[src/rtl/noise_mem_ctrl_if.sv]
// noise_mem_ctrl_if: signal bundle between noise_mem_ctrl and its environment.
// Host write port : host_write, host_address, host_writedata, host_byteenable -> host_waitrequest
// Stream control  : stream_start, stream_stop, cfg_len -> busy
// Noise output    : noise_valid, noise_data, noise_wrap, noise_ready (consumer back-pressure)
// Memory port     : mem_address, mem_chipselect, mem_write, mem_writedata, mem_byteenable,
//                   mem_clken -> mem_readdata (valid one cycle after a read issue)
// master drives the requests and the memory read data; slave is the controller.
interface noise_mem_ctrl_if #(
    parameter int ADDR_W = 7,
    parameter int DATA_W = 32,
    parameter int BE_W   = 4
);
    logic              host_write;
    logic [ADDR_W-1:0] host_address;
    logic [DATA_W-1:0] host_writedata;
    logic [BE_W-1:0]   host_byteenable;
    logic              host_waitrequest;
    logic              stream_start;
    logic              stream_stop;
    logic [ADDR_W:0]   cfg_len;
    logic              noise_valid;
    logic [DATA_W-1:0] noise_data;
    logic              noise_ready;
    logic              noise_wrap;
    logic              busy;
    logic [ADDR_W-1:0] mem_address;
    logic              mem_chipselect;
    logic              mem_write;
    logic [DATA_W-1:0] mem_writedata;
    logic [BE_W-1:0]   mem_byteenable;
    logic              mem_clken;
    logic [DATA_W-1:0] mem_readdata;

    modport master (
        output host_write, host_address, host_writedata, host_byteenable,
        output stream_start, stream_stop, cfg_len, noise_ready, mem_readdata,
        input  host_waitrequest, noise_valid, noise_data, noise_wrap, busy,
        input  mem_address, mem_chipselect, mem_write, mem_writedata, mem_byteenable, mem_clken
    );

    modport slave (
        input  host_write, host_address, host_writedata, host_byteenable,
        input  stream_start, stream_stop, cfg_len, noise_ready, mem_readdata,
        output host_waitrequest, noise_valid, noise_data, noise_wrap, busy,
        output mem_address, mem_chipselect, mem_write, mem_writedata, mem_byteenable, mem_clken
    );
endinterface

[src/rtl/noise_mem_ctrl.sv]
// noise_mem_ctrl: shares one on-chip memory port between host writes and a circular
// noise-table reader that streams samples through a 2-entry FIFO.
// Ports: clk (rising edge), reset (sync, active-high), bus (noise_mem_ctrl_if.slave):
//   host write port with waitrequest, stream start/stop/length, valid/ready noise
//   output with wrap pulse and busy flag, and the memory port driven combinationally.
module noise_mem_ctrl #(
    parameter int DEPTH      = 128,
    parameter int ADDR_W     = 7,
    parameter int DATA_W     = 32,
    parameter int BE_W       = 4,
    parameter int STARVE_MAX = 4
) (
    input logic             clk,
    input logic             reset,
    noise_mem_ctrl_if.slave bus
);
    localparam int SW = $clog2(STARVE_MAX + 1);
    localparam logic [ADDR_W:0] LEN_MAX = (ADDR_W + 1)'(DEPTH);
    localparam logic [SW-1:0] S_MAX = SW'(STARVE_MAX);

    typedef enum logic [1:0] {IDLE, RUN, DRAIN} state_t;

    state_t            r_state, w_next;
    logic [ADDR_W-1:0] r_rd_ptr;
    logic [ADDR_W:0]   r_len;
    logic [SW-1:0]     r_starve;
    logic              r_inflight;
    logic [DATA_W-1:0] r_fifo [2];
    logic              r_head, r_tail;
    logic [1:0]        r_cnt;
    logic              w_pop, w_rd_req, w_rd_gnt, w_host_gnt, w_last, w_start, w_flush;
    logic [1:0]        w_occ;
    logic [ADDR_W:0]   w_cfg_len;

    // Occupancy counts the head as gone when it is popped this cycle, so a steady
    // consumer sees one issue per cycle while the FIFO still cannot overflow.
    assign w_pop      = (r_cnt != 2'd0) & bus.noise_ready;
    assign w_occ      = r_cnt - {1'b0, w_pop};
    assign w_rd_req   = (r_state == RUN) && ((w_occ + {1'b0, r_inflight}) < 2'd2);
    // Grants are suppressed during reset so the memory port and waitrequest idle.
    assign w_rd_gnt   = !reset && w_rd_req && (!bus.host_write || r_starve == S_MAX);
    assign w_host_gnt = !reset && bus.host_write && !w_rd_gnt;
    assign w_last     = {1'b0, r_rd_ptr} == r_len - 1'b1;
    assign w_cfg_len  = (bus.cfg_len == '0 || bus.cfg_len > LEN_MAX) ? LEN_MAX : bus.cfg_len;
    assign w_start    = (r_state == IDLE) && (w_next == RUN);
    assign w_flush    = (r_state == DRAIN) && (w_next == IDLE);

    always_ff @(posedge clk) begin
        if (reset)
            r_state <= IDLE;
        else
            r_state <= w_next;
    end

    always_comb begin
        w_next = r_state;
        case (r_state)
            IDLE:    w_next = (bus.stream_start && !bus.stream_stop) ? RUN : IDLE;
            RUN:     w_next = bus.stream_stop ? DRAIN : RUN;
            DRAIN:   w_next = r_inflight ? DRAIN : IDLE;
            default: w_next = IDLE;
        endcase
    end

    always_comb begin
        bus.mem_clken        = 1'b1;
        bus.mem_chipselect   = w_host_gnt | w_rd_gnt;
        bus.mem_write        = w_host_gnt;
        bus.mem_address      = w_host_gnt ? bus.host_address : r_rd_ptr;
        bus.mem_writedata    = w_host_gnt ? bus.host_writedata : '0;
        bus.mem_byteenable   = w_host_gnt ? bus.host_byteenable : {BE_W{1'b1}};
        bus.host_waitrequest = !w_host_gnt;
        bus.noise_wrap       = w_rd_gnt & w_last;
        bus.noise_valid      = r_cnt != 2'd0;
        bus.noise_data       = r_fifo[r_head];
        bus.busy             = r_state != IDLE;
    end

    always_ff @(posedge clk) begin
        if (reset) begin
            r_rd_ptr   <= '0;
            r_len      <= LEN_MAX;
            r_starve   <= '0;
            r_inflight <= 1'b0;
            r_head     <= 1'b0;
            r_tail     <= 1'b0;
            r_cnt      <= 2'd0;
        end else begin
            r_inflight <= w_rd_gnt;
            if (w_start) begin
                r_rd_ptr <= '0;
                r_len    <= w_cfg_len;
            end else if (w_rd_gnt) begin
                r_rd_ptr <= w_last ? '0 : r_rd_ptr + 1'b1;
            end
            if (w_rd_gnt)
                r_starve <= '0;
            else if (w_host_gnt && w_rd_req && r_starve != S_MAX)
                r_starve <= r_starve + 1'b1;
            if (w_flush) begin
                r_head <= 1'b0;
                r_tail <= 1'b0;
                r_cnt  <= 2'd0;
            end else begin
                if (r_inflight)
                    r_tail <= ~r_tail;
                if (w_pop)
                    r_head <= ~r_head;
                r_cnt <= r_cnt + {1'b0, r_inflight} - {1'b0, w_pop};
            end
        end
    end

    // Read data lands the cycle after issue; a flush cycle may overwrite a slot harmlessly.
    always_ff @(posedge clk) begin
        if (r_inflight)
            r_fifo[r_tail] <= bus.mem_readdata;
    end
endmodule

[src/flat_wrapper.sv]
// flat-port wrapper written by rule: the top's interface ports become plain ports
module noise_mem_ctrl_flat 
#(
    parameter int DEPTH      = 128,
    parameter int ADDR_W     = 7,
    parameter int DATA_W     = 32,
    parameter int BE_W       = 4,
    parameter int STARVE_MAX = 4
)
  (clk, reset, bus_host_write, bus_host_address, bus_host_writedata, bus_host_byteenable, bus_stream_start, bus_stream_stop, bus_cfg_len, bus_noise_ready, bus_mem_readdata, bus_host_waitrequest, bus_noise_valid, bus_noise_data, bus_noise_wrap, bus_busy, bus_mem_address, bus_mem_chipselect, bus_mem_write, bus_mem_writedata, bus_mem_byteenable, bus_mem_clken);
  noise_mem_ctrl_if #(.ADDR_W(ADDR_W), .DATA_W(DATA_W), .BE_W(BE_W)) bus_i ();
  input logic clk;
  input logic reset;
  input wire logic [$bits(bus_i.host_write)-1:0] bus_host_write;
  input wire logic [$bits(bus_i.host_address)-1:0] bus_host_address;
  input wire logic [$bits(bus_i.host_writedata)-1:0] bus_host_writedata;
  input wire logic [$bits(bus_i.host_byteenable)-1:0] bus_host_byteenable;
  input wire logic [$bits(bus_i.stream_start)-1:0] bus_stream_start;
  input wire logic [$bits(bus_i.stream_stop)-1:0] bus_stream_stop;
  input wire logic [$bits(bus_i.cfg_len)-1:0] bus_cfg_len;
  input wire logic [$bits(bus_i.noise_ready)-1:0] bus_noise_ready;
  input wire logic [$bits(bus_i.mem_readdata)-1:0] bus_mem_readdata;
  output wire logic [$bits(bus_i.host_waitrequest)-1:0] bus_host_waitrequest;
  output wire logic [$bits(bus_i.noise_valid)-1:0] bus_noise_valid;
  output wire logic [$bits(bus_i.noise_data)-1:0] bus_noise_data;
  output wire logic [$bits(bus_i.noise_wrap)-1:0] bus_noise_wrap;
  output wire logic [$bits(bus_i.busy)-1:0] bus_busy;
  output wire logic [$bits(bus_i.mem_address)-1:0] bus_mem_address;
  output wire logic [$bits(bus_i.mem_chipselect)-1:0] bus_mem_chipselect;
  output wire logic [$bits(bus_i.mem_write)-1:0] bus_mem_write;
  output wire logic [$bits(bus_i.mem_writedata)-1:0] bus_mem_writedata;
  output wire logic [$bits(bus_i.mem_byteenable)-1:0] bus_mem_byteenable;
  output wire logic [$bits(bus_i.mem_clken)-1:0] bus_mem_clken;
  assign bus_i.host_write = bus_host_write;
  assign bus_i.host_address = bus_host_address;
  assign bus_i.host_writedata = bus_host_writedata;
  assign bus_i.host_byteenable = bus_host_byteenable;
  assign bus_i.stream_start = bus_stream_start;
  assign bus_i.stream_stop = bus_stream_stop;
  assign bus_i.cfg_len = bus_cfg_len;
  assign bus_i.noise_ready = bus_noise_ready;
  assign bus_i.mem_readdata = bus_mem_readdata;
  assign bus_host_waitrequest = bus_i.host_waitrequest;
  assign bus_noise_valid = bus_i.noise_valid;
  assign bus_noise_data = bus_i.noise_data;
  assign bus_noise_wrap = bus_i.noise_wrap;
  assign bus_busy = bus_i.busy;
  assign bus_mem_address = bus_i.mem_address;
  assign bus_mem_chipselect = bus_i.mem_chipselect;
  assign bus_mem_write = bus_i.mem_write;
  assign bus_mem_writedata = bus_i.mem_writedata;
  assign bus_mem_byteenable = bus_i.mem_byteenable;
  assign bus_mem_clken = bus_i.mem_clken;
  noise_mem_ctrl #(.DEPTH(DEPTH), .ADDR_W(ADDR_W), .DATA_W(DATA_W), .BE_W(BE_W), .STARVE_MAX(STARVE_MAX)) u_core (.clk(clk), .reset(reset), .bus(bus_i));
endmodule
[config.mk]
export PLATFORM = asap7
export DESIGN_NAME = noise_mem_ctrl_flat
export DESIGN_NICKNAME = d
export VERILOG_FILES = /design/src/rtl/noise_mem_ctrl_if.sv /design/src/rtl/noise_mem_ctrl.sv /design/src/flat_wrapper.sv
export SDC_FILE = /design/constraint.sdc
export NUM_CORES = 1
export LEC_CHECK = 0
export ABC_AREA = 1
export BUFFER_PORTS_ARGS = -buffer_cell BUFx2_ASAP7_75t_R
export CORE_MARGIN = 1
export CORE_UTILIZATION = 57
export CORNER = TC
export CTS_CLUSTER_SIZE = 14
export DETAILED_ROUTE_END_ITERATION = 7
export PLACE_DENSITY_LB_ADDON = 0.15
export SLEW_MARGIN = 20
export SYNTH_ARGS = -nofsm -noshare
export SYNTH_HDL_FRONTEND = slang
export SYNTH_SLANG_ARGS = --single-unit
[constraint.sdc]
# times in ps, capacitances in fF
create_clock -name clk -period 1010 [get_ports clk]
set_clock_uncertainty 15 [all_clocks]
set_input_delay 202 -clock clk [delete_from_list [all_inputs] [get_ports clk]]
set_output_delay 202 -clock clk [all_outputs]
set_load 2 [all_outputs]
After elaboration in Yosys (flattened, before gate mapping)
Memories as Yosys holds them, arrays and structs flattened. A register that Yosys moved wholly into a read port is not among the register bits.
Cells that the tools add are included.
{ "classes": {"magnitude_cmp": 2, "bitwise": 5, "n_mux": 13, "reduce_logical": 25, "n_addsub": 7, "eq_ne": 6} }
{ "op_table": {"columns": ["op", "n"], "rows": [
  ["$mux 32", 1],
  ["$mux 7", 2],
  ["$logic_and 1x1->1", 10],
  ["$eq 7x8->1", 1],
  ["$gt 8x8->1 const B", 1],
  ["$logic_not 8->1", 1],
  ["$mux 8", 1],
  ["$sub 8x1->8 const B", 1],
  ["$add 7x1->7 const B", 1],
  ["$pmux 2 s3", 1],
  ["$reduce_or 2->1", 3],
  ["$logic_not 1->1", 5],
  ["$mux 1", 5],
  ["$add 2x1->2", 2],
  ["$eq 2x1->1 const B", 2],
  ["$logic_not 2->1", 2],
  ["$mux 2", 2],
  ["$mux 4", 1],
  ["$reduce_bool 2->1", 2],
  ["$sub 2x1->2", 2],
  ["$add 3x1->3 const B", 1],
  ["$eq 3x3->1 const B", 1],
  ["$ne 3x3->1 const B", 1],
  ["$and 1x1->1", 2],
  ["5 further kinds", 7]
]} }
{ "totals": {"out_inout_bits": 82, "elab_cells": 67, "regBits": 25, "memories": 1, "mem_bits_rw": 64} }
{ "memory_table": {"columns": ["name", "words", "word_bits", "rd", "rd_clocked_by_memory_dff", "wr", "line", "rtl"], "rows": [
  ["u_core.r_fifo", 2, 32, 1, 1, 1, "noise_mem_ctrl.sv:28", "logic [DATA_W-1:0] r_fifo [2];"]
]} }

Depth between registers and ports, before layout
Gate-level depths: netlist of the first run.
{ "depth": {"depth_word": 12, "mapped_depth": 10, "ltp_nobuf": 10} }

Worst setup path before layout of the first run
Ideal clock, no wire load.
{ "synth_timing": {"path_type": "input-to-output", "from": "input reset", "to": "output bus_mem_address[5]", "path_slack_ps": 389.9, "arrival_time_ps": 403.1, "path_buffers": 1, "path_stages": 9, "cell_sequence": "INVx3 > AND3x1 > INVx1 > AOI21x1 > NAND2x2 > AND2x4 > BUFx6f > NAND2x1 > OAI21x1"} }
{ "synth_between": {"elab_chain_len": 6} }
{ "synth_lines": {"columns": ["item", "line", "rtl"], "rows": [
  ["from (decl)", "flat_wrapper.sv:13", "input logic reset;"],
  ["$logic_not 1->1 *", "noise_mem_ctrl.sv:41, noise_mem_ctrl.sv:42", null],
  ["$logic_and 1x1->1 (2 in a row)", "noise_mem_ctrl.sv:41", "assign w_rd_gnt = !reset && w_rd_req && (!bus.host_write || r_starve == S_MAX);"],
  ["$logic_not 1->1", "noise_mem_ctrl.sv:42", "assign w_host_gnt = !reset && bus.host_write && !w_rd_gnt;"],
  ["$logic_and 1x1->1 *", "noise_mem_ctrl.sv:42", null],
  ["via bus_mem_write", "flat_wrapper.sv:30", "output wire logic [$bits(bus_i.mem_write)-1:0] bus_mem_write;"],
  ["$mux 7 *", "noise_mem_ctrl.sv:69", "bus.mem_address = w_host_gnt ? bus.host_address : r_rd_ptr;"],
  ["to (decl)", "flat_wrapper.sv:28", "output wire logic [$bits(bus_i.mem_address)-1:0] bus_mem_address;"]
]} }
Mark *: on every way through the listed nets, which the timed path passes. The rest lies on a longest branch.

Final worst setup path of the first run
{ "layout_timing": {"from": "input reset", "to": "output bus_mem_address[0]"} }
{ "layout_between": {"elab_chain_len": 6} }
{ "layout_lines": {"columns": ["item", "line"], "rows": [
  ["$logic_not 1->1 *", "noise_mem_ctrl.sv:41, noise_mem_ctrl.sv:42"],
  ["$logic_and 1x1->1 (2 in a row)", "noise_mem_ctrl.sv:41"],
  ["$logic_not 1->1", "noise_mem_ctrl.sv:42"],
  ["$logic_and 1x1->1 *", "noise_mem_ctrl.sv:42"],
  ["$mux 7 *", "noise_mem_ctrl.sv:69"]
]} }
Every way passes the cells marked *; elsewhere a longest branch is shown, timed or not.

==> results of run 1 <==
-- layout by cell type (no fill, tap or decap) --
cell type             count
BUFx2_ASAP7_75t_R       171
AO21x1_ASAP7_75t_R      102
NOR2x1_ASAP7_75t_R       92
DFFHQNx1_ASAP7_75t_R     89
AND3x1_ASAP7_75t_R       74
INVx1_ASAP7_75t_R        66
NAND2x1_ASAP7_75t_R      26
OAI21x1_ASAP7_75t_R      24
XOR2x2_ASAP7_75t_R       10
BUFx4_ASAP7_75t_R         9
AND2x2_ASAP7_75t_R        8
AOI21x1_ASAP7_75t_R       8
AO32x1_ASAP7_75t_R        6
OR3x1_ASAP7_75t_R         5
NAND3x1_ASAP7_75t_R       5
NAND2x2_ASAP7_75t_R       4
BUFx3_ASAP7_75t_R         4
INVx3_ASAP7_75t_R         2
XNOR2x2_ASAP7_75t_R       2
OAI22x1_ASAP7_75t_R       2
BUFx4f_ASAP7_75t_R        2
OA31x2_ASAP7_75t_R        1
INVx2_ASAP7_75t_R         1
AND4x1_ASAP7_75t_R        1
AOI211x1_ASAP7_75t_R      1
AND2x4_ASAP7_75t_R        1
NOR3x1_ASAP7_75t_R        1
OR4x1_ASAP7_75t_R         1
AOI22x1_ASAP7_75t_R       1
DFFHQNx2_ASAP7_75t_R      1
TIEHIx1_ASAP7_75t_R       1
INVx6_ASAP7_75t_R         1
BUFx24_ASAP7_75t_R        1
-- logic make-up after synthesis --
group,share of synthesized area [%]
compound gates,20.8
xor+xnor,2.82
buf+inv,8.86
flops,38.4
other cells,0.0641
simple gates,29.0
-- power groups by stage --
stage / logic (mW) / clock network [mW] / registers, mW
2_1_floorplan: 0.0500 / 0 / 0.136
3_3_place_gp: 0.0728 / 0 / 0.137
3_5_place_dp: 0.0735 / 0 / 0.137
4_1_cts: 0.0739 / 0.0687 / 0.132
5_1_grt: 0.0771 / 0.0718 / 0.133
6_report: 0.0732 / 0.0679 / 0.132
-- layout make-up --
class                           instances  area [um^2]  area share (%)
Clock inverter                          2        0.190           0.231
Tap cell                               80         2.33            2.84
Clock buffer                           14         1.74            2.11
Multi-Input combinational cell        375         35.9            43.7
Inverter                               68         3.02            3.67
Sequential cell                        90         26.3            31.9
Timing Repair Buffer                  173         12.7            15.4
Tie cell                                1       0.0437          0.0532
-- per-layer routing --
| layer | share of wire, % | track usage [%] |
|---|---|---|
| M7 | 0 | 0 |
| M6 | 0 | 0 |
| M5 | 4.9 | 4.13 |
| M4 | 16 | 7.11 |
| M3 | 45 | 19.2 |
| M2 | 35 | 20.0 |
-- path summary, 6_finish.rpt --
kind	startpoint	to	slack [ps]	cells after the start
max	reset	bus_mem_address[0]	261	10
min	u_core.r_len[3]$_SDFFE_PP0P_	u_core.r_len[3]$_SDFFE_PP0P_	44	1
min reg2reg	u_core.r_len[3]$_SDFFE_PP0P_	u_core.r_len[3]$_SDFFE_PP0P_	44	1
max reg2reg	u_core.r_cnt[1]$_SDFF_PP0_	u_core.r_rd_ptr[3]$_SDFFE_PP0P_	622	7
-- registers in the layout, summed over array words and instances (netlist names), named ones only --
register,cells
u_core.r_cnt,2
u_core.r_fifo,64
u_core.r_head,1
u_core.r_inflight,1
u_core.r_len,8
u_core.r_rd_ptr,7
u_core.r_starve,3
u_core.r_state,2
u_core.r_tail,1
-- synth_stat cells --
cell type | number | area share [%]
OAI22x1_ASAP7_75t_R | 2 | 0.43
NOR2x1_ASAP7_75t_R | 92 | 12
OR4x1_ASAP7_75t_R | 1 | 0.15
BUFx3_ASAP7_75t_R | 3 | 0.38
AO32x1_ASAP7_75t_R | 6 | 1.0
NAND2x1_ASAP7_75t_R | 26 | 3.3
OAI21x1_ASAP7_75t_R | 24 | 4.1
INVx1_ASAP7_75t_R | 66 | 4.2
AOI21x1_ASAP7_75t_R | 8 | 1.4
TIEHIx1_ASAP7_75t_R | 1 | 0.064
OA31x2_ASAP7_75t_R | 1 | 0.32
NOR3x1_ASAP7_75t_R | 1 | 0.23
AND2x2_ASAP7_75t_R | 8 | 1.0
OR3x1_ASAP7_75t_R | 5 | 0.64
INVx2_ASAP7_75t_R | 1 | 0.085
AO21x1_ASAP7_75t_R | 102 | 13
XNOR2x2_ASAP7_75t_R | 2 | 0.47
INVx3_ASAP7_75t_R | 1 | 0.11
AOI22x1_ASAP7_75t_R | 1 | 0.21
BUFx6f_ASAP7_75t_R | 4 | 0.85
AND4x1_ASAP7_75t_R | 1 | 0.15
NAND2x2_ASAP7_75t_R | 4 | 0.85
NAND3x1_ASAP7_75t_R | 5 | 1.2
AOI211x1_ASAP7_75t_R | 1 | 0.26
DFFHQNx1_ASAP7_75t_R | 90 | 38
AND2x4_ASAP7_75t_R | 1 | 0.21
AND3x1_ASAP7_75t_R | 74 | 9.5
XOR2x2_ASAP7_75t_R | 10 | 2.3
BUFx2_ASAP7_75t_R | 30 | 3.2
==> run metrics, run 1 <==
status complete, no violations; count of H-tree levels built during CTS 3; clock buffer depth 2; Post-Syn Area per Cell 0.120 um^2; hpwl dp 1.03 mm; period utilization 74.2%; Initial Utilization 58.0%; final std cells w/o fill 803; Die Outline Area 168 um^2; Achievable Freq 1330 MHz; flops & latches, synth 90; net count reported at finish 807; switching power of the nets 0.0764 mW; Ant. Diodes 0; final setup vio count 0; combinational share of power 26.8%; Critical Path Sink Type output pin; clk root buf BUFx4_ASAP7_75t_R; post-layout minimum cycle time 749 ps; number of setup buffers added after CTS 0; total wirelength of the detailed-routed design 1.38 mm; worst setup path class input pin to output pin; post-cts sizing count 0; routed length on M4 219 um; post-synthesis cell area 68.3 um^2; final weighted congestion in routability-driven placement 0.592; total non-filler cell area in the finished layout 82.2 um^2; HP Class register to register; # rows 40; placed insts 787; largest net degree at the start of global routing 65; Cell Chain, Critical Path BUFx2 -> INVx3 -> AND3x1 -> INVx1 -> AOI21x1 -> NAND2x2 -> AND2x4 -> NAND2x1 -> OAI21x1 -> BUFx2; data required time of the worst path 793 ps; maximum capacitance violations 0; Remaining DRCs 0; Worst VDD drop 2390 uV; Critical-path top delay cell NAND2x2_ASAP7_75t_R; setup repair after global routing missed its margin no; Clock Sinks 90; number of buffers inserted by port buffering 169; vias in the first global route 5143; drt wl/cell 1.72 um; Inserted Clock Buffers 9; number of DRC markers in iteration 0 90; CP max stage delay 70 ps; number of buffers inserted by hold repair at cts 0; total cell area at the placement stage 80.3 um^2; Filler Cell Count 654; Slew Limit Fails 0; cell repeated most along the worst path BUFx2_ASAP7_75t_R; area overhead of the layout relative to synthesis 20.4%; overall power of the completed layout 0.273 mW; detailed-routing wirelength on M2 476 um; share of power burned in the clock network 24.8%; Setup WS post-layout 261 ps; total iterations of the first detailed-routing run 2; switching part of the total power 28.0%; number of top-level pins 171; leakage power 73.6 nW; category of the worst setup path launch point input pin; count of nets left with antenna violations after detail routing 0; Flop pwr share 48.4%; CP Data Arrival Time 532 ps; core footprint 118 um^2; cell family contributing the most delay on the critical path simple AND/OR/NAND/NOR gates; sum of overflow across all layers after global routing 0; Power Dens Cells 3320 mW/mm^2; overall global routing resource usage 10.2%; count of vias placed by the detailed router 5218; floorplan die height 12.9 um; Placement Setup Slack 262 ps; layout cell share with drive strength beyond 1 30.2%; sequential cell area fraction in the yosys report 38.4%; Internal Power 0.197 mW; Via density 6.50; clock-pin slew reported for the worst setup and hold paths after clock tree synthesis 27 ps; slew margin rel. 24.3%; Yosys Warn Count 1; Post-Synthesis Cells 571; post-synthesis net count 660; Final Hold Viols 0; Hold Slack 43.7 ps; largest fanout on the critical path 38; utilization after layout 69.8%; TritonCTS clock tree built; chip width 12.9 um; Final TNS setup 0 ps; buffers and inverters on the worst path 4; Synth cell types 29; wire length on M3 614 um; worst slew pin tran 242 ps; clock latency reported for the late side of the worst-skew pair 66 ps; global-route wire length before repair 2.23 mm
Note: power is estimated with default switching activity, not from simulation.
==> inputs of run 2 (changes only) <==
--- a/config.mk
+++ b/config.mk
@@ -5,10 +5,10 @@
 export SDC_FILE = /design/constraint.sdc
 export NUM_CORES = 1
 export LEC_CHECK = 0
-export ABC_AREA = 1
+export ABC_AREA = 0
 export BUFFER_PORTS_ARGS = -buffer_cell BUFx2_ASAP7_75t_R
 export CORE_MARGIN = 1
-export CORE_UTILIZATION = 57
+export CORE_UTILIZATION = 47
 export CORNER = TC
 export CTS_CLUSTER_SIZE = 14
 export DETAILED_ROUTE_END_ITERATION = 7
==> constraint.sdc (replaced) <==
# times in ps, capacitances in fF
create_clock -name clk -period 640 [get_ports clk]
set_clock_uncertainty 15 [all_clocks]
set_input_delay 128 -clock clk [delete_from_list [all_inputs] [get_ports clk]]
set_output_delay 128 -clock clk [all_outputs]
set_load 2 [all_outputs]
==> run 2 against run 1 <==
  * Die area up 12%
  * Non-clock buffer count down 1
  * Cell count down 5.6%
  * Worst hold slack better by 4.3 ps
  * Sequential power up 67%
  * Critical path type unchanged
==> run metrics, run 2 <==
most instantiated cells after synthesis DFFHQNx1_ASAP7_75t_R (90), NOR2x1_ASAP7_75t_R (73), AO21x1_ASAP7_75t_R (65) (was AO21x1_ASAP7_75t_R (102), NOR2x1_ASAP7_75t_R (92), DFFHQNx1_ASAP7_75t_R (90)); number of buffers inserted by hold repair at cts 0 (unchanged); final setup vio count 0 (unchanged); Final TNS setup 0 ps (unchanged); hold path startpoint u_core.r_len[7]$_SDFFE_PP1P_ (was u_core.r_len[3]$_SDFFE_PP0P_); number of flip-flops under the largest register name 64 (unchanged); Post-Synthesis Cells 513 (was 571); post-cts sizing count 0 (unchanged); largest fanout on the critical path 45 (was 38); layout cell share with drive strength beyond 1 45.8% (was 30.2%); clk root buf BUFx4_ASAP7_75t_R (unchanged); reg-to-reg endpoint u_core.r_fifo[0][19]$_DFFE_PP_ (was u_core.r_rd_ptr[3]$_SDFFE_PP0P_); maximum capacitance violations 0 (unchanged); post-synthesis compound-gate area fraction 19.0% (was 20.8%); Final Hold Viols 0 (unchanged); Critical-path top delay cell OR3x2_ASAP7_75t_R (was NAND2x2_ASAP7_75t_R); number of top-level pins 171 (unchanged); number of setup buffers added after CTS 0 (unchanged); Power Dens Cells 5900 mW/mm^2 (was 3320 mW/mm^2); floorplan die height 13.7 um (was 12.9 um); area share of and/or/nand/nor cells after synthesis 28.1% (was 29.0%); post-synthesis adder-cell area fraction 0% (unchanged); most crowded layer after global routing M2 (unchanged); vias in the first global route 4582 (was 5143); post-synth top area share 40.8% (was 38.4%); Inserted Clock Buffers 9 (unchanged); Synth cell types 36 (was 29); Largest regs u_core.r_fifo: 64 flops, u_core.r_len: 8 flops, u_core.r_rd_ptr: 7 flops (unchanged); beginning of the critical path bus_noise_ready (was reset); leading post-synthesis cells by cell area DFFHQNx1_ASAP7_75t_R (41%), NOR2x1_ASAP7_75t_R (9.9%), AO21x1_ASAP7_75t_R (8.8%) (was DFFHQNx1_ASAP7_75t_R (38%), AO21x1_ASAP7_75t_R (13%), NOR2x1_ASAP7_75t_R (12%)); total iterations of the first detailed-routing run 3 (was 2); period utilization 92.2%; Synth async-reset ratio 0% (unchanged); area overhead of the layout relative to synthesis 22.0% (was 20.4%); Worst VDD drop 1870 uV (was 2390 uV); Post-Syn Area per Cell 0.125 um^2 (was 0.120 um^2); Die Outline Area 188 um^2 (was 168 um^2); Achievable Freq 1700 MHz; Cell Chain, Critical Path BUFx2 -> OR4x1 -> OA211x2 -> OR3x2 -> INVx3 -> OR3x2 -> INVx11 -> AND2x4 -> AO21x2 -> BUFx2 (was BUFx2 -> INVx3 -> AND3x1 -> INVx1 -> AOI21x1 -> NAND2x2 -> AND2x4 -> NAND2x1 -> OAI21x1 -> BUFx2); highest-count cells in the layout ignoring fill and taps BUFx2_ASAP7_75t_R (171), DFFHQNx1_ASAP7_75t_R (89), NOR2x1_ASAP7_75t_R (73), AO21x1_ASAP7_75t_R (65), INVx1_ASAP7_75t_R (50) (was BUFx2_ASAP7_75t_R (171), AO21x1_ASAP7_75t_R (102), NOR2x1_ASAP7_75t_R (92), DFFHQNx1_ASAP7_75t_R (89), AND3x1_ASAP7_75t_R (74)); overall power of the completed layout 0.464 mW (was 0.273 mW); GRT M2 Usage 18.6% (was 20.0%); total non-filler cell area in the finished layout 78.5 um^2 (was 82.2 um^2); sum of overflow across all layers after global routing 0 (unchanged); HP Class register to register (unchanged); Register-to-Register Path Depth 5 (was 7); M4 track utilization from global routing 2.66% (was 7.11%); clock buffer depth 2 (unchanged); TritonCTS clock tree built (unchanged); critical path capture point bus_mem_address[0] (unchanged); worst setup path class input pin to output pin (unchanged); post-layout minimum cycle time 590 ps; post-synthesis share of cell area spent on xor and xnor gates 3.76% (was 2.82%); category of the worst setup path launch point input pin (unchanged); CP Data Arrival Time 447 ps (was 532 ps); drt wl/cell 1.69 um (was 1.72 um); register containing the most flip-flops in the final layout u_core.r_fifo (unchanged); main flop type after synthesis DFFHQNx1_ASAP7_75t_R (unchanged); dominant combinational cell family by area after synthesis simple AND/OR/NAND/NOR gates (unchanged); post-synthesis cell area 64.4 um^2 (was 68.3 um^2); Hold Slack 48.0 ps (was 43.7 ps); total cell area at the placement stage 76.6 um^2 (was 80.3 um^2); Slew Limit Fails 0 (unchanged); most common cell after layout, fill and taps aside BUFx2_ASAP7_75t_R (unchanged); global-route wire length before repair 2.11 mm (was 2.23 mm); Critical Path Sink Type output pin (unchanged); count of vias placed by the detailed router 4776 (was 5218); largest net degree at the start of global routing 65 (unchanged); number of DRC markers in iteration 0 33 (was 90); clock latency reported for the late side of the worst-skew pair 65 ps (was 66 ps); total wirelength of the detailed-routed design 1.28 mm (was 1.38 mm); utilization after layout 58.0% (was 69.8%); hpwl dp 977 um (was 1.03 mm); setup repair after global routing missed its margin no (unchanged); Via density 6.30 (was 6.50); # rows 43 (was 40); leakage power 73.7 nW (was 73.6 nW); status complete, no violations (unchanged); flops & latches, synth 90 (unchanged); overall global routing resource usage 8.52% (was 10.2%); library cell with the largest summed area after synthesis DFFHQNx1_ASAP7_75t_R (unchanged); Remaining DRCs 0 (unchanged); Clock Sinks 90 (unchanged); Initial Utilization 47.5% (was 58.0%); chip width 13.7 um (was 12.9 um); Yosys Warn Count 1 (unchanged); sequential cell area fraction in the yosys report 40.8% (was 38.4%); slew margin rel. 28.2% (was 24.3%); worst slew pin tran 230 ps (was 242 ps); post-synthesis net count 602 (was 660); count of nets left with antenna violations after detail routing 0 (unchanged); most used standard cell by instance count after synthesis DFFHQNx1_ASAP7_75t_R (was AO21x1_ASAP7_75t_R); data required time of the worst path 497 ps (was 793 ps); net count reported at finish 756 (was 807); startpoint of the worst register-to-register path u_core.r_inflight$_SDFF_PP0_ (was u_core.r_cnt[1]$_SDFF_PP0_); GR M3 Demand/Resource 15.2% (was 19.2%); count of H-tree levels built during CTS 3 (unchanged); Ant. Diodes 0 (unchanged); number of buffers inserted by port buffering 169 (unchanged); clock-pin slew reported for the worst setup and hold paths after clock tree synthesis 26 ps (was 27 ps); CP max stage delay 54 ps (was 70 ps); flop-to-flop setup slack 284 ps (was 622 ps); core footprint 135 um^2 (was 118 um^2); final weighted congestion in routability-driven placement 0.631 (was 0.592)
==> run 2: per-layer routing <==
metal	routed length (um)	vias to the layer above
M7	0	-
M6	0	0
M5	126	0
M4	86	149
M3	553	273
M2	514	2388
M1	-	1966
==> run 2: worst min path at each step <==
stage | to | cells after the start
floorplan | u_core.r_len[7]$_SDFFE_PP1P_ | 1
global route | u_core.r_len[7]$_SDFFE_PP1P_ | 1
global placement | u_core.r_len[7]$_SDFFE_PP1P_ | 1
finish | u_core.r_len[7]$_SDFFE_PP1P_ | 1
CTS | u_core.r_len[7]$_SDFFE_PP1P_ | 1
detailed placement | u_core.r_len[7]$_SDFFE_PP1P_ | 1
==> run 2: through the flow <==
stage                     std cells  setup WS [ps]
final                           758           50.1
after global routing            758           39.5
after CTS                       758           54.2
after detailed placement        742           54.5
after global placement          742           58.0
after floorplan                 513            142
==> run 2: layout make-up <==
type | instances | area, um^2
inverters | 52 | 2.45
repair buffers | 172 | 12.6
multi-input cells | 341 | 32.7
clock inverters | 2 | 0.190
flip-flops and latches | 90 | 26.3
clock buffers | 14 | 1.74
tie cells | 1 | 0.0437
fillers | 748 | 56.9
well taps | 86 | 2.51
==> run 2: worst max-delay path, delay by kind of cell <==
| family | cells | cell delay [ps] |
|---|---|---|
| compound gates | 2 | 65 |
| buf+inv | 4 | 85 |
| simple gates | 4 | 161 |
==> run 2: where the power goes <==
group	switching, mW	internal, mW	leakage (nW)
Sequential	0.0183	0.203	20.1
Combinational	0.0546	0.0802	51.2
Clock	0.0566	0.0514	2.43
Total	0.129	0.334	73.7
==> run 2: logic make-up (layout without fill, tap and decap cells) <==
| logic type | Yosys count | in the layout |
|---|---|---|
| AOI/OAI and AO/OA | 126 | 126 |
| other | 1 | 1 |
| DFF | 90 | 90 |
| xor gates and xnor gates | 15 | 15 |
| and+or+nand+nor | 200 | 200 |
| buffers and inverters | 81 | 240 |
==> inputs of run 3 (changes only) <==
--- a/config.mk
+++ b/config.mk
@@ -7,9 +7,11 @@
 export LEC_CHECK = 0
 export ABC_AREA = 0
 export BUFFER_PORTS_ARGS = -buffer_cell BUFx2_ASAP7_75t_R
+export CAP_MARGIN = 30
 export CORE_MARGIN = 1
-export CORE_UTILIZATION = 47
+export CORE_UTILIZATION = 48
 export CORNER = TC
+export CTS_BUF_LIST = BUFx8_ASAP7_75t_R
 export CTS_CLUSTER_SIZE = 14
 export DETAILED_ROUTE_END_ITERATION = 7
 export PLACE_DENSITY_LB_ADDON = 0.15
==> run 3 against run 2 <==
  * Register-to-register slack improved by 5 ps
  * Non-clock buffer count is 2 higher
  * Cell area grew 0.95%
  * First-iteration DRC count rose to 3.9 times the previous value
  * Sequential share of layout area shrank 0.31 points
  * Flip-flop and latch count stayed put
  * Clock-buffer cell count down 4
  * Combinational power about the same
  * Die area is 1.8% lower
  * Sequential power barely moved
  * Global-route usage fell by 0.19 points
  * Critical path type unchanged
  * Largest power group unchanged
==> run metrics, run 3 (synthesis gave the netlist of run 2 again) <==
placed insts 740 (was 742); Critical Path Sink Type output pin (unchanged); post-layout minimum cycle time 586 ps (was 590 ps); HP Class register to register (unchanged); most common cell after layout, fill and taps aside BUFx2_ASAP7_75t_R (unchanged); total iterations of the first detailed-routing run 2 (was 3); Via density 6.23 (was 6.30); final std cells w/o fill 758 (unchanged); startpoint of the worst register-to-register path u_core.r_inflight$_SDFF_PP0_ (unchanged); largest net degree at the start of global routing 56 (was 65); highest-count cells in the layout ignoring fill and taps BUFx2_ASAP7_75t_R (169), DFFHQNx1_ASAP7_75t_R (89), NOR2x1_ASAP7_75t_R (73), AO21x1_ASAP7_75t_R (65), INVx1_ASAP7_75t_R (53) (was BUFx2_ASAP7_75t_R (171), DFFHQNx1_ASAP7_75t_R (89), NOR2x1_ASAP7_75t_R (73), AO21x1_ASAP7_75t_R (65), INVx1_ASAP7_75t_R (50)); clock latency reported for the late side of the worst-skew pair 54 ps (was 65 ps); CP Data Arrival Time 443 ps (was 447 ps); vias in the first global route 4594 (was 4582); maximum capacitance violations 0 (unchanged); # rows 42 (was 43); chip width 13.6 um (was 13.7 um); hpwl dp 958 um (was 977 um); TritonCTS clock tree built (unchanged); clock-pin slew reported for the worst setup and hold paths after clock tree synthesis 17 ps (was 26 ps); count of vias placed by the detailed router 4719 (was 4776); area overhead of the layout relative to synthesis 23.2% (was 22.0%); number of buffers inserted by hold repair at cts 0 (unchanged); Slew Limit Fails 0 (unchanged); core footprint 130 um^2 (was 135 um^2); Final Hold Viols 0 (unchanged); Clock Sinks 90 (unchanged); setup repair after global routing missed its margin no (unchanged); post-cts sizing count 0 (unchanged); count of H-tree levels built during CTS 3 (unchanged); Initial Utilization 49.3% (was 47.5%); overall global routing resource usage 8.33% (was 8.52%); net count reported at finish 758 (was 756); period utilization 91.6% (was 92.2%); floorplan die height 13.6 um (was 13.7 um); Filler Cell Count 714 (was 748); total wirelength of the detailed-routed design 1.25 mm (was 1.28 mm); number of buffers inserted by port buffering 169 (unchanged); Remaining DRCs 0 (unchanged); Final TNS setup 0 ps (unchanged); register containing the most flip-flops in the final layout u_core.r_fifo (unchanged); Largest regs u_core.r_fifo: 64 flops, u_core.r_len: 8 flops, u_core.r_rd_ptr: 7 flops (unchanged); hold path startpoint u_core.r_len[7]$_SDFFE_PP1P_ (unchanged); data required time of the worst path 497 ps (about the same); number of DRC markers in iteration 0 129 (was 33); total non-filler cell area in the finished layout 79.3 um^2 (was 78.5 um^2); flop-to-flop setup slack 289 ps (was 284 ps); worst setup path class input pin to output pin (unchanged); worst slew pin tran 248 ps (was 230 ps); drt wl/cell 1.64 um (was 1.69 um); number of top-level pins 171 (unchanged); count of nets left with antenna violations after detail routing 0 (unchanged); Inserted Clock Buffers 9 (unchanged); reg-to-reg endpoint u_core.r_fifo[0][6]$_DFFE_PP_ (was u_core.r_fifo[0][19]$_DFFE_PP_); global-route wire length before repair 2.00 mm (was 2.11 mm); Die Outline Area 184 um^2 (was 188 um^2); category of the worst setup path launch point input pin (unchanged); slew margin rel. 22.4% (was 28.2%); number of setup buffers added after CTS 0 (unchanged); Worst VDD drop 1780 uV (was 1870 uV); Register-to-Register Path Depth 5 (unchanged); Ant. Diodes 0 (unchanged); status complete, no violations (unchanged); sum of overflow across all layers after global routing 0 (unchanged); largest fanout on the critical path 45 (unchanged); clk root buf BUFx8_ASAP7_75t_R (was BUFx4_ASAP7_75t_R); final setup vio count 0 (unchanged); layout cell share with drive strength beyond 1 45.5% (was 45.8%); final weighted congestion in routability-driven placement 0.553 (was 0.631); terminating pin of the worst hold path u_core.r_len[7]$_SDFFE_PP1P_ (unchanged); Achievable Freq 1710 MHz (was 1700 MHz); clock buffer depth 2 (unchanged); number of flip-flops under the largest register name 64 (unchanged); total cell area at the placement stage 76.6 um^2 (about the same); hold-critical path depth 1 (unchanged); Power Dens Cells 5910 mW/mm^2 (was 5900 mW/mm^2); leakage power 75.9 nW (was 73.7 nW)
run 3: worst max-delay path, stage by stage:
cell and delay (ps):
BUFx2_ASAP7_75t_R 21, OR4x1_ASAP7_75t_R 38, OA211x2_ASAP7_75t_R 41, OR3x2_ASAP7_75t_R 54, INVx3_ASAP7_75t_R 17, OR3x2_ASAP7_75t_R 40, INVx11_ASAP7_75t_R 24, AND2x4_ASAP7_75t_R 28
AO21x2_ASAP7_75t_R 24, BUFx2_ASAP7_75t_R 22
run 3: power by group:
group	total, mW	internal [mW]	switching, mW	leakage, nW
Combinational	0.136	0.0813	0.0548	53.1
Sequential	0.222	0.204	0.0181	20.1
Clock	0.110	0.0554	0.0550	2.67
Total	0.469	0.341	0.128	75.9
run 3: how the worst max path moves through the flow:
| stage | startpoint | endpoint | slack, ps | cells past startpoint |
|---|---|---|---|---|
| finish | bus_noise_ready | bus_mem_address[0] | 54 | 10 |
| global route | bus_noise_ready | bus_mem_address[0] | 44 | 10 |
| CTS | bus_noise_ready | bus_mem_address[0] | 54 | 10 |
| detailed placement | bus_noise_ready | bus_mem_address[0] | 54 | 10 |
| global placement | bus_noise_ready | bus_mem_address[6] | 60 | 10 |
| floorplan | bus_noise_ready | bus_mem_address[5] | 142 | 10 |
run 3: final cells by class:
type | instances | area, um^2 | area share [%]
well taps | 84 | 2.45 | 3.09
inverters | 52 | 2.45 | 3.09
flip-flops and latches | 90 | 26.3 | 33.1
repair buffers | 174 | 13.3 | 16.8
clock inverters | 6 | 0.335 | 0.423
multi-input cells | 341 | 32.7 | 41.3
tie cells | 1 | 0.0437 | 0.0552
clock buffers | 10 | 1.75 | 2.21
run 3: metal layers:
metal	GRT usage [%]	share of wire [%]	vias to the layer above	wire length, um
M4	3.12	9.1	147	113
M3	15.5	44	279	547
M2	17.6	36	2324	452
M1	-	-	1969	-
M6	0	0	0	0
M5	4.94	11	0	133
M7	0	0	-	0
run 3: metrics by stage:
step                hold WS [ps]  worst slack [ps]  utilization (%)  power, mW
floorplan                   43.5               142                -      0.325
global placement            46.8              59.8             58.7      0.362
detailed placement          46.6              54.2             58.7      0.364
CTS                         47.2              54.2             60.3      0.471
global route                52.3              44.0             60.8      0.483
finish                      46.4              53.6             60.8      0.469
